## config.mk

```make
export PLATFORM = asap7
export DESIGN_NAME = kpn_pair_adder_process
export DESIGN_NICKNAME = d
export VERILOG_FILES = /design/src/rtl/kpn_pair_adder_process_pkg.sv /design/src/rtl/kpn_token_fifo.sv /design/src/rtl/kpn_pair_adder_process.sv
export SDC_FILE = /design/constraint.sdc
export NUM_CORES = 1
export LEC_CHECK = 0
export BUFFER_PORTS_ARGS = -buffer_cell BUFx2_ASAP7_75t_R
export CAP_MARGIN = 20
export CORE_UTILIZATION = 45
export CORNER = TC
export DETAILED_ROUTE_END_ITERATION = 7
export PLACE_DENSITY = 0.68
export SLEW_MARGIN = 20
export SYNTH_ARGS = -nofsm -noshare
export SYNTH_HDL_FRONTEND = slang
export SYNTH_SLANG_ARGS = --single-unit
```

## constraint.sdc

```tcl
# times in ps, capacitances in fF
create_clock -name clk -period 590 [get_ports clk]
set_input_delay 0 -clock clk [delete_from_list [all_inputs] [get_ports clk]]
set_output_delay 0 -clock clk [all_outputs]
set_load 1 [all_outputs]
```

## src/rtl/kpn_pair_adder_process_pkg.sv

```systemverilog
`default_nettype none
// ============================================================================
// Module   : kpn_pair_adder_process_pkg
// Brief    : Shared KPN definitions: token width/type, pair-adder FSM state
//            encoding, saturation constant and a saturating-add helper.
// Revision : 1.0 - initial release
// ============================================================================
package kpn_pair_adder_process_pkg;

    // Default token width used across the KPN queue/process stages.
    localparam int KPN_BITS_NUMBER = 16;

    // A single KPN token.
    typedef logic [KPN_BITS_NUMBER-1:0] token_t;

    // Pair-adder FSM state encoding.
    localparam logic [1:0] c_WAIT_A = 2'd0;
    localparam logic [1:0] c_WAIT_B = 2'd1;
    localparam logic [1:0] c_PUSH   = 2'd2;

    // Value pushed when a sum overflows the token width.
    localparam token_t c_TOKEN_ONES = '1;

    // Saturating add at the default token width (carry forces all-ones).
    function automatic token_t sat_add(input token_t a, input token_t b);
        logic [KPN_BITS_NUMBER:0] s;
        s = {1'b0, a} + {1'b0, b};
        return s[KPN_BITS_NUMBER] ? c_TOKEN_ONES : s[KPN_BITS_NUMBER-1:0];
    endfunction

endpackage : kpn_pair_adder_process_pkg
`default_nettype wire

```

## src/rtl/kpn_token_fifo.sv

```systemverilog
`default_nettype none
// ============================================================================
// Module   : kpn_token_fifo
// Brief    : First-word fall-through circular token FIFO with push/pop
//            arbitration. Full is judged before any same-edge pop, so a push
//            into a full FIFO is refused even if a pop frees a slot that edge.
// Revision : 1.0 - initial release
// ============================================================================
module kpn_token_fifo #(
    parameter int WIDTH     = 16,
    parameter int ADDR_BITS = 3
) (
    input  logic             clk,
    input  logic             reset,
    input  logic             push,
    input  logic [WIDTH-1:0] push_data,
    input  logic             pop,
    output logic [WIDTH-1:0] pop_data,
    output logic             empty,
    output logic             full
);

    localparam int                   c_DEPTH     = 2 ** ADDR_BITS;
    localparam logic [ADDR_BITS:0]   c_DEPTH_CNT = {1'b1, {ADDR_BITS{1'b0}}};
    localparam logic [ADDR_BITS:0]   c_CNT_ONE   = {{ADDR_BITS{1'b0}}, 1'b1};
    localparam logic [ADDR_BITS-1:0] c_PTR_ONE   = {{(ADDR_BITS-1){1'b0}}, 1'b1};

    logic [WIDTH-1:0]     r_mem [c_DEPTH];
    logic [ADDR_BITS-1:0] r_w_ptr;
    logic [ADDR_BITS-1:0] r_r_ptr;
    logic [ADDR_BITS:0]   r_count;

    logic w_full;
    logic w_empty;
    logic w_push_ok;
    logic w_pop_ok;

    assign w_full    = (r_count == c_DEPTH_CNT);
    assign w_empty   = (r_count == '0);
    // Push on empty always wins; a pop on empty is simply ignored.
    assign w_push_ok = push & ~w_full;
    assign w_pop_ok  = pop & ~w_empty;

    assign full     = w_full;
    assign empty    = w_empty;
    // Head is presented combinationally; an empty FIFO reads as zero.
    assign pop_data = w_empty ? '0 : r_mem[r_r_ptr];

    // Storage write; contents need no reset because empty masks the head.
    always_ff @(posedge clk) begin
        if (w_push_ok) begin
            r_mem[r_w_ptr] <= push_data;
        end
    end

    // Pointer and occupancy tracking; pointers wrap naturally modulo depth.
    always_ff @(posedge clk or posedge reset) begin
        if (reset) begin
            r_w_ptr <= '0;
            r_r_ptr <= '0;
            r_count <= '0;
        end else begin
            if (w_push_ok) begin
                r_w_ptr <= r_w_ptr + c_PTR_ONE;
            end
            if (w_pop_ok) begin
                r_r_ptr <= r_r_ptr + c_PTR_ONE;
            end
            case ({w_push_ok, w_pop_ok})
                2'b10:   r_count <= r_count + c_CNT_ONE;
                2'b01:   r_count <= r_count - c_CNT_ONE;
                default: r_count <= r_count;
            endcase
        end
    end

endmodule : kpn_token_fifo
`default_nettype wire

```

## src/rtl/kpn_pair_adder_process.sv

```systemverilog
`default_nettype none
// ============================================================================
// Module   : kpn_pair_adder_process
// Brief    : KPN process stage. Pairs consecutive input tokens A,B and pushes
//            the saturating sum A+B into an output token FIFO. Tokens offered
//            while the stage is busy are counted in a saturating drop counter.
// Revision : 1.0 - initial release
// ============================================================================
module kpn_pair_adder_process
    import kpn_pair_adder_process_pkg::*;
#(
    parameter int BITS_NUMBER   = KPN_BITS_NUMBER,
    parameter int FIFO_ELEMENTS = 3,
    parameter int DROP_CNT_BITS = 8
) (
    input  logic                     clk,
    input  logic                     reset,
    input  logic [BITS_NUMBER-1:0]   in_data,
    input  logic                     in_wr,
    output logic                     in_rd,
    output logic [BITS_NUMBER-1:0]   out_data,
    output logic                     out_empty,
    output logic                     out_full,
    input  logic                     out_rd,
    output logic [DROP_CNT_BITS-1:0] drop_cnt
);

    localparam logic [DROP_CNT_BITS-1:0] c_DROP_ONE = {{(DROP_CNT_BITS-1){1'b0}}, 1'b1};
    localparam logic [BITS_NUMBER-1:0]   c_SAT_ONES = {BITS_NUMBER{1'b1}};

    logic [1:0]               r_state;
    logic [1:0]               w_next_state;
    logic [BITS_NUMBER-1:0]   r_reg_a;
    logic [BITS_NUMBER-1:0]   r_reg_b;
    logic [BITS_NUMBER:0]     w_sum;
    logic [BITS_NUMBER-1:0]   w_push_data;
    logic                     w_in_rd;
    logic                     w_push_req;
    logic                     w_accept;
    logic                     w_drop;
    logic                     w_fifo_full;
    logic                     w_fifo_empty;
    logic [DROP_CNT_BITS-1:0] r_drop_cnt;

    assign w_accept = in_wr & w_in_rd;
    assign w_drop   = in_wr & ~w_in_rd;

    // Sum one bit wider than a token; a carry saturates to all-ones.
    assign w_sum       = {1'b0, r_reg_a} + {1'b0, r_reg_b};
    assign w_push_data = w_sum[BITS_NUMBER] ? c_SAT_ONES : w_sum[BITS_NUMBER-1:0];

    // FSM state register.
    always_ff @(posedge clk or posedge reset) begin
        if (reset) begin
            r_state <= c_WAIT_A;
        end else begin
            r_state <= w_next_state;
        end
    end

    // FSM next state: collect A, collect B, then retry the push until it fits.
    always_comb begin
        w_next_state = r_state;
        case (r_state)
            c_WAIT_A: if (w_accept)     w_next_state = c_WAIT_B;
            c_WAIT_B: if (w_accept)     w_next_state = c_PUSH;
            c_PUSH:   if (!w_fifo_full) w_next_state = c_WAIT_A;
            default:                    w_next_state = c_WAIT_A;
        endcase
    end

    // FSM outputs: ready while collecting operands, push request in PUSH.
    always_comb begin
        w_in_rd    = 1'b0;
        w_push_req = 1'b0;
        case (r_state)
            c_WAIT_A: w_in_rd    = 1'b1;
            c_WAIT_B: w_in_rd    = 1'b1;
            c_PUSH:   w_push_req = 1'b1;
            default: begin
                w_in_rd    = 1'b0;
                w_push_req = 1'b0;
            end
        endcase
    end

    // Operand capture; reset discards any half-formed pair.
    always_ff @(posedge clk or posedge reset) begin
        if (reset) begin
            r_reg_a <= '0;
            r_reg_b <= '0;
        end else begin
            if (w_accept && (r_state == c_WAIT_A)) begin
                r_reg_a <= in_data;
            end
            if (w_accept && (r_state == c_WAIT_B)) begin
                r_reg_b <= in_data;
            end
        end
    end

    // Refused-token counter, saturating at all-ones.
    always_ff @(posedge clk or posedge reset) begin
        if (reset) begin
            r_drop_cnt <= '0;
        end else if (w_drop && (r_drop_cnt != '1)) begin
            r_drop_cnt <= r_drop_cnt + c_DROP_ONE;
        end
    end

    kpn_token_fifo #(
        .WIDTH     (BITS_NUMBER),
        .ADDR_BITS (FIFO_ELEMENTS)
    ) u_out_fifo (
        .clk       (clk),
        .reset     (reset),
        .push      (w_push_req),
        .push_data (w_push_data),
        .pop       (out_rd),
        .pop_data  (out_data),
        .empty     (w_fifo_empty),
        .full      (w_fifo_full)
    );

    assign in_rd     = w_in_rd;
    assign out_empty = w_fifo_empty;
    assign out_full  = w_fifo_full;
    assign drop_cnt  = r_drop_cnt;

endmodule : kpn_pair_adder_process
`default_nettype wire

```

## asap7_excerpts/config.mk

```make
# From asap7/config.mk (excerpt)
# A value set with ?= is a default, which the design's own settings replace.
export DONT_USE_CELLS          = *x1p*_ASAP7* *xp*_ASAP7*
export DONT_USE_CELLS          += SDF* ICG*
export IO_PLACER_H             ?= M4
export IO_PLACER_V             ?= M5
export MIN_ROUTING_LAYER       ?= M2
export MIN_CLK_ROUTING_LAYER   ?= M4
export MAX_ROUTING_LAYER       ?= M7
```

## asap7_excerpts/tech.lef

```lef
# From asap7/lef/asap7_tech_1x_201209.lef (excerpt)
LAYER M1
  TYPE ROUTING ;
  DIRECTION VERTICAL ;
  PITCH 0.036 ;
  WIDTH 0.018 ;
END M1
LAYER M2
  TYPE ROUTING ;
  DIRECTION HORIZONTAL ;
  WIDTH 0.018 ;
  PITCH 0.045 0.036 ;
END M2
LAYER M3
  TYPE ROUTING ;
  DIRECTION VERTICAL ;
  PITCH 0.036 ;
  WIDTH 0.018 ;
END M3
LAYER M4
  TYPE ROUTING ;
  DIRECTION HORIZONTAL ;
  PITCH 0.048 ;
  WIDTH 0.024 ;
END M4
LAYER M5
  TYPE ROUTING ;
  DIRECTION VERTICAL ;
  PITCH 0.048 ;
  WIDTH 0.024 ;
END M5
LAYER M6
  TYPE ROUTING ;
  DIRECTION HORIZONTAL ;
  PITCH 0.064 ;
  WIDTH 0.032 ;
END M6
LAYER M7
  TYPE ROUTING ;
  DIRECTION VERTICAL ;
  PITCH 0.064 ;
  WIDTH 0.032 ;
  TYPE ROUTING ;
  DIRECTION VERTICAL ;
END M7
# From asap7/lef/asap7sc7p5t_28_R_1x_220121a.lef (excerpt)
SITE asap7sc7p5t
  CLASS CORE ;
  SIZE 0.054 BY 0.270 ;
END asap7sc7p5t
```

## asap7_excerpts/setRC.tcl

```tcl
# From asap7/setRC.tcl (excerpt)
# kohm/um and fF/um, for estimates until the routed wires are extracted.
set_layer_rc -layer M2 -resistance 4.62311E-02 -capacitance 1.84542E-01
set_layer_rc -layer M3 -resistance 3.63251E-02 -capacitance 1.53955E-01
set_layer_rc -layer M4 -resistance 2.03083E-02 -capacitance 1.89434E-01
set_layer_rc -layer M5 -resistance 1.93005E-02 -capacitance 1.71593E-01
set_layer_rc -layer M6 -resistance 1.18619E-02 -capacitance 1.76146E-01
set_layer_rc -layer M7 -resistance 1.25311E-02 -capacitance 1.47030E-01
set_wire_rc -signal -resistance 3.23151E-02 -capacitance 1.73323E-01
set_wire_rc -clock -resistance 5.13971E-02 -capacitance 1.44549E-01
```

## asap7_excerpts/cells.lib

```liberty
/* Excerpt of the cell library that the flow read, with its values unchanged. Cells: for some kinds
   of gate, the type with the most instances after synthesis. It also covers part of the worst setup
   path after layout. Delay tables are given for some arcs of that path. Further tables are
   examples, with their first few index points only. Units and nominal conditions, the same in each
   file, are given once. Other cells, attributes and tables are omitted. */
/* asap7/lib/NLDM/asap7sc7p5t_INVBUF_RVT_TT_nldm_220122.lib.gz */
library (asap7sc7p5t_INVBUF_RVT_TT_nldm_211120) {
  delay_model : table_lookup;
  capacitive_load_unit (1,ff);
  leakage_power_unit : "1pW";
  time_unit : "1ps";
  voltage_unit : "1V";
  nom_temperature : 25;
  nom_voltage : 0.7;
  operating_conditions (PVT_0P7V_25C) {
    process : 1;
    temperature : 25;
    voltage : 0.7;
  }
  cell (BUFx2_ASAP7_75t_R) {
    area : 0.0729;
    leakage_power () {
      value : 136.426;
    }
    pin (Y) {
      direction : output;
      function : "A";
    }
    pin (A) {
      direction : input;
      capacitance : 0.534279;
    }
  }
  cell (INVx1_ASAP7_75t_R) {
    area : 0.04374;
    leakage_power () {
      value : 51.1588;
    }
    pin (Y) {
      direction : output;
      function : "!A";
    }
    pin (A) {
      direction : input;
      capacitance : 0.619928;
    }
  }
}
/* asap7/lib/NLDM/asap7sc7p5t_OA_RVT_TT_nldm_211120.lib.gz */
library (asap7sc7p5t_OA_RVT_TT_nldm_211120) {
  cell (OA21x2_ASAP7_75t_R) {
    area : 0.10206;
    leakage_power () {
      value : 177.822;
    }
    pin (Y) {
      direction : output;
      function : "(A1 * B) + (A2 * B)";
    }
    pin (A1) {
      direction : input;
      capacitance : 0.554684;
    }
    pin (A2) {
      direction : input;
      capacitance : 0.584891;
    }
    pin (B) {
      direction : input;
      capacitance : 0.572654;
    }
  }
}
/* asap7/lib/NLDM/asap7sc7p5t_SEQ_RVT_TT_nldm_220123.lib */
library (asap7sc7p5t_SEQ_RVT_TT_nldm_220123) {
  lu_table_template (delay_template_7x7) {
    variable_1 : input_net_transition;
    variable_2 : total_output_net_capacitance;
  }
  power_lut_template (passive_power_template_7x1) {
    variable_1 : input_transition_time;
  }
  cell (DFFASRHQNx1_ASAP7_75t_R) {
    area : 0.37908;
    pin (QN) {
      direction : output;
      function : "IQN";
      timing () {
        related_pin : "CLK";
        timing_sense : non_unate;
        timing_type : rising_edge;
        cell_rise (delay_template_7x7) {
          index_1 ("5, 10, 20, 40, 80, 160, 320");
          index_2 ("0.72, 1.44, 2.88, 5.76, 11.52, 23.04, 46.08");
          values ( \
            "51.286, 56.4726, 65.0016, 79.1087, 103.387, 149.391, 240.437", \
            "53.0107, 58.1956, 66.7304, 80.8384, 105.117, 151.12, 242.151", \
            "56.3661, 61.5683, 70.0939, 84.197, 108.496, 154.343, 245.679", \
            "61.9452, 67.1315, 75.668, 89.7751, 114.05, 160.054, 251.087", \
            "69.8395, 75.034, 83.5705, 97.6775, 121.97, 167.944, 259.157", \
            "80.5917, 85.7686, 94.3048, 108.414, 132.658, 178.637, 269.669", \
            "94.6007, 99.7828, 108.309, 122.414, 146.703, 192.672, 283.54" \
          );
        }
      }
    }
    pin (CLK) {
      direction : input;
      capacitance : 0.462899;
    }
    pin (D) {
      direction : input;
      capacitance : 0.561679;
    }
    pin (RESETN) {
      direction : input;
      capacitance : 0.73979;
    }
    pin (SETN) {
      direction : input;
      capacitance : 1.07945;
    }
    ff (IQN,IQNN) {
      clear : "!SETN";
      clocked_on : "CLK";
      next_state : "!D";
      preset : "!RESETN";
    }
  }
  cell (DFFHQNx1_ASAP7_75t_R) {
    area : 0.2916;
    leakage_power () {
      value : 229.737;
    }
    pin (QN) {
      direction : output;
      function : "IQN";
    }
    pin (CLK) {
      direction : input;
      capacitance : 0.474736;
      internal_power () {
        when : "(!D * !QN)";
        fall_power (passive_power_template_7x1) {
          index_1 ("5, 10");
          values ( \
            "0.573837, 0.570405" \
          );
        }
      }
    }
    pin (D) {
      direction : input;
      capacitance : 0.558822;
    }
    ff (IQN,IQNN) {
      clocked_on : "CLK";
      next_state : "!D";
    }
  }
}
/* asap7/lib/NLDM/asap7sc7p5t_SIMPLE_RVT_TT_nldm_211120.lib.gz */
library (asap7sc7p5t_SIMPLE_RVT_TT_nldm_211120) {
  lu_table_template (delay_template_7x7_x1) {
    variable_1 : input_net_transition;
    variable_2 : total_output_net_capacitance;
  }
  cell (NAND2x1_ASAP7_75t_R) {
    area : 0.08748;
    leakage_power () {
      value : 91.2355;
    }
    pin (Y) {
      direction : output;
      function : "(!A) + (!B)";
    }
    pin (A) {
      direction : input;
      capacitance : 0.990183;
    }
    pin (B) {
      direction : input;
      capacitance : 0.990331;
    }
  }
  cell (OR3x1_ASAP7_75t_R) {
    area : 0.08748;
    pin (Y) {
      direction : output;
      function : "(A) + (B) + (C)";
      timing () {
        related_pin : "C";
        timing_sense : positive_unate;
        timing_type : combinational;
        cell_fall (delay_template_7x7_x1) {
          index_1 ("5, 10, 20, 40, 80, 160, 320");
          index_2 ("0.72, 1.44, 2.88, 5.76, 11.52, 23.04, 46.08");
          values ( \
            "27.9606, 31.5357, 37.4773, 47.77, 66.8839, 104.335, 178.991", \
            "29.074, 32.6708, 38.621, 48.8835, 68.0187, 105.477, 180.134", \
            "31.1625, 34.7543, 40.6799, 50.9759, 70.111, 107.56, 182.219", \
            "34.8504, 38.4776, 44.4442, 54.7112, 73.8859, 111.315, 185.969", \
            "40.131, 43.9123, 50.0861, 60.5315, 79.814, 117.305, 191.944", \
            "47.9471, 51.9898, 58.5046, 69.3361, 88.8213, 126.511, 201.259", \
            "60.1479, 64.6324, 71.6151, 82.9485, 102.859, 140.383, 215.225" \
          );
        }
      }
    }
    pin (A) {
      direction : input;
      capacitance : 0.591509;
    }
    pin (B) {
      direction : input;
      capacitance : 0.553062;
    }
    pin (C) {
      direction : input;
      capacitance : 0.553348;
    }
  }
}
```

### The excerpt's cells in the synthesized netlist

Cells by type:

| library cell | count | area of all instances (um^2) |
|---|---|---|
| NAND2x1 | 223 | 19.508 |
| OA21x2 | 164 | 16.738 |
| DFFHQNx1 | 128 | 37.325 |
| INVx1 | 90 | 3.937 |
| BUFx2 | 61 | 4.447 |
| DFFASRHQNx1 | 52 | 19.712 |
| OR3x1 | 50 | 4.374 |
| other types (36) | 286 | 33.009 |
| all cells | 1054 | 139.049 |

### Worst setup path after layout, arc by arc

Extracted parasitics: loads include the wires, and delays are computed at the effective capacitance, not at the whole load.

| launch | value |
|---|---|
| path type | reg2out |
| launch clock arrival | 87.8 ps |

Arcs:

| library cell | timing arc | edge in and out | wire delay to the input (ps) | input transition (ps) | load capacitance (fF) | cell delay (ps) |
|---|---|---|---|---|---|---|
| DFFASRHQNx1 | CLK to QN | rise to rise | 0.0 | 20.5 | 8.27 | 93.7 |
| INVx1 | A to Y | rise to fall | 3.4 | 89.0 | 21.76 | 98.4 |
| OA211x2 | C to Y | fall to fall | 12.0 | 173.8 | 0.98 | 87.7 |
| OR3x1 | C to Y | fall to fall | 0.1 | 18.9 | 0.77 | 31.1 |
| AND3x1 | C to Y | fall to fall | 0.1 | 15.5 | 1.63 | 22.2 |
| BUFx2 | A to Y | fall to fall | 0.4 | 17.2 | 1.13 | 22.1 |

| at the end point | value |
|---|---|
| arrival time | 459.1 ps |
| required time | 590.0 ps |
| path slack | 130.9 ps |

==> summary.md <==
| Metric | Value |
|---|---|
| Status | `complete, no violations` |
| Ys flop type | `DFFHQNx1` |
| Period utilization | `77.8%` |
| Worst skew pair latency | `90 ps` |
| Setup tns final | `0 ps` |
| Root buf cell | `BUFx4` |
| Synth top area share | `between 20 and 30%` |
| Yosys reg bits | `180` |
| DRC | `0` |
| Htree depth | `4` |
| Total gr overflow | `0` |
| Worst Hold Class | `input port to asynchronous set/reset pin` |
| Async set-reset flop share out of synthesis | `28.9%` |
| 1st-iter DRT viols | `between 200 and 250` |
| Area of the core | `303 µm²` |
| Synthesis Warnings | `1` |
| DRT Wirelength | `2680 µm` |
| Clock Sinks | `180` |
| Synthesis-to-finish area growth | `16.1%` |
| Fin crit period | `approximately 460 ps` |
| Seq/Total Area, Yosys | `41.0%` |
| Max Freq | `2180 MHz` |
| WS Path Type | `flop to primary output` |
| IO Count | `47` |
| Yosys cell types | `43` |
| LEAKAGE | `132 nW` |
| Synth Instances | `1054` |
| Slew headroom | `between 30% and 40%` |
| Resize count post-CTS | `0` |
| VDD IR max | `0.00401 V` |
| Final Hold Violating Endpoints | `0` |
| CP Capture Type | `primary output` |
| Largest net degree at the start of global routing | `129` |
| CTS Hold Buffers Added | `102` |
| CP Launch Type | `flop` |
| Net count, final | `1246` |
| Chip height | `19.6 µm` |
| Final setup fails | `0` |
| NetSw | `0.000928 W` |
| Die area | `around 380 µm²` |
| Antenna cell count | `0` |
| CTS clk-pin slew, worst paths | `around 21 ps` |
| Post-CTS setup buffer count | `0` |
| Gr usage total | `between 8 and 9%` |
| Max FO, Critical Path | `32` |
| DP Wirelength | `1700 µm` |
| Initial Utilization | `45.9%` |
| Vias/cell | `roughly 7.1` |
| Rows | `64` |
| Final Util | `53.2%` |
| Clock Path Buffers | `2` |
| Most frequent cells in the layout | `NAND2x1, OA21x2, BUFx2` |
| Die width | `19.6 µm` |
| CP arrival | `459 ps` |
| Slew Viols, Final | `0` |
| Pwr dens | `~15000 mW/mm²` |
| First-pass GRT wire length | `roughly 4300 µm` |
| Combinational group share of total power | `between 50 and 60%` |
| Ranking of synthesized cells by area | `DFFHQNx1, DFFASRHQNx1, NAND2x1, OA21x2, OA211x2` |
| Seq pwr share | `33.6%` |
| Vias in the first global route | `approximately 8600` |
| FILL cells | `between 1500 and 2000` |
| RSZ-0062 raised after global routing | `false` |
| Worst Path Required | `590 ps` |
| Placer congestion estimate | `between 0.5 and 0.6` |
| Actual slew at the worst max-slew pin | `215 ps` |
| M3 wire len | `1290 µm` |
| Yosys top cell by area | `DFFHQNx1` |
| TritonCTS clock tree | `done` |
| Most common cell after layout, fill and taps aside | `NAND2x1` |
| M4 wire length | `roughly 200 µm` |
| Mapped Area | `139 µm²` |
| Final ANT Viol Nets | `0` |
| DRT Pass-1 Iters | `4` |
| Synthesized area per cell | `0.132 µm²` |
| Drt wl/cell | `1.97 µm` |
| Layout Skew | `8.48 ps` |
| Via count | `9668` |
| Total clock buffers created by CTS | `17` |
| Clk network pwr share | `13.9%` |
| Share of cells above drive strength 1 | `a little over two fifths` |
| M2 WL | `1160 µm` |
| # port buffers | `46` |
| # Max-Cap Violations | `0` |
| Net Sw Frac | `38.9%` |
| P_int | `0.00146 W` |
## critical path, stage by stage, from the launching register on
cell and delay (ps):
DFFASRHQNx1 94, INVx1 98, OA211x2 88, OR3x1 31
AND3x1 22, BUFx2 22
## Yosys cell counts, types with 5 or more instances
master / instances
NAND2x1: 223
OA21x2: 164
DFFHQNx1: 128
INVx1: 90
OA211x2: 68
BUFx2: 61
DFFASRHQNx1: 52
OR3x1: 50
AO21x1: 48
AND3x1: 25
XNOR2x2: 25
OR2x2: 17
AND2x2: 15
XOR2x2: 11
OAI21x1: 10
AOI21x1: 9
NOR2x1: 7
MAJx2: 5
OR4x1: 5
## registers in the layout, indices dropped and copies added, names as in the netlist
signal	cells
r_state	2
u_out_fifo.r_w_ptr	3
u_out_fifo.r_r_ptr	3
r_reg_a	16
u_out_fifo.r_count	4
u_out_fifo.r_mem	128
drop_cnt	8
r_reg_b	16
## cell families (layout without fill, tap and decap cells)
group / count (synthesis) / in the layout / synth area share, %
AOI/OAI and AO/OA: 313 / 313 / 24.1
xor gates and xnor gates: 40 / 40 / 4.66
adders and majority gates: 8 / 8 / 0.870
buffers and inverters: 155 / 287 / 6.36
DFF: 180 / 180 / 41.0
other: 1 / 52 / 0.0315
and+or+nand+nor: 357 / 357 / 22.9
## final cells by class
type	instances	area, µm²	share of cell area (%)
inverters	90	3.95	2.45
multi-input cells	718	73.1	45.3
clock buffers	17	3.37	2.09
flip-flops and latches	180	57.0	35.3
well taps	128	3.73	2.31
clock inverters	15	4.86	3.01
tie cells	52	2.27	1.41
repair buffers	165	13.1	8.12
## power groups by stage
| stage | Combinational (W) | Sequential [W] | Clock, W |
|---|---|---|---|
| finish | 0.00125 | 0.000800 | 0.000332 |
| global route | 0.00131 | 0.000813 | 0.000344 |
| CTS | 0.00124 | 0.000801 | 0.000335 |
| detailed placement | 0.00120 | 0.000816 | 0 |
| global placement | 0.00120 | 0.000815 | 0 |
| floorplan | 0.00108 | 0.000778 | 0 |
## per-layer routing
layer | track usage, % | part of all wire [%] | up-vias
M1 | - | - | 3811
M4 | 2.09 | 7.5 | 30
M5 | 1.40 | 1.2 | 0
M7 | 0 | 0 | -
M6 | 0 | 0 | 0
M2 | 21.5 | 43 | 5414
M3 | 16.6 | 48 | 413
## stage by stage
step	instance area (µm²)	setup slack, ps	hold slack [ps]	total power [W]	std cells
6_report	161	131	2.42	0.00239	1365
5_1_grt	161	111	0.360	0.00247	1365
3_5_place_dp	145	178	28.7	0.00202	1226
2_1_floorplan	141	252	10.7	0.00186	1105
3_3_place_gp	144	185	28.5	0.00201	1224
4_1_cts	160	132	0.180	0.00237	1360
## final timing paths
check,endpoint,slack [ps],cells past startpoint,startpoint
setup / recovery,out_data[4],131,5,u_out_fifo.r_r_ptr[1]
hold / removal,u_out_fifo.r_r_ptr[0],2,6,reset
setup reg to reg,u_out_fifo.r_mem[3][15],172,6,u_out_fifo.r_count[0]
hold reg to reg,drop_cnt[7],61,1,drop_cnt[7]
max in group asynchronous,r_reg_a[11],531,6,reset
min in group clk,r_reg_a[10],4,6,in_data[10]
No activity file was read; power rests on OpenSTA's default activity.
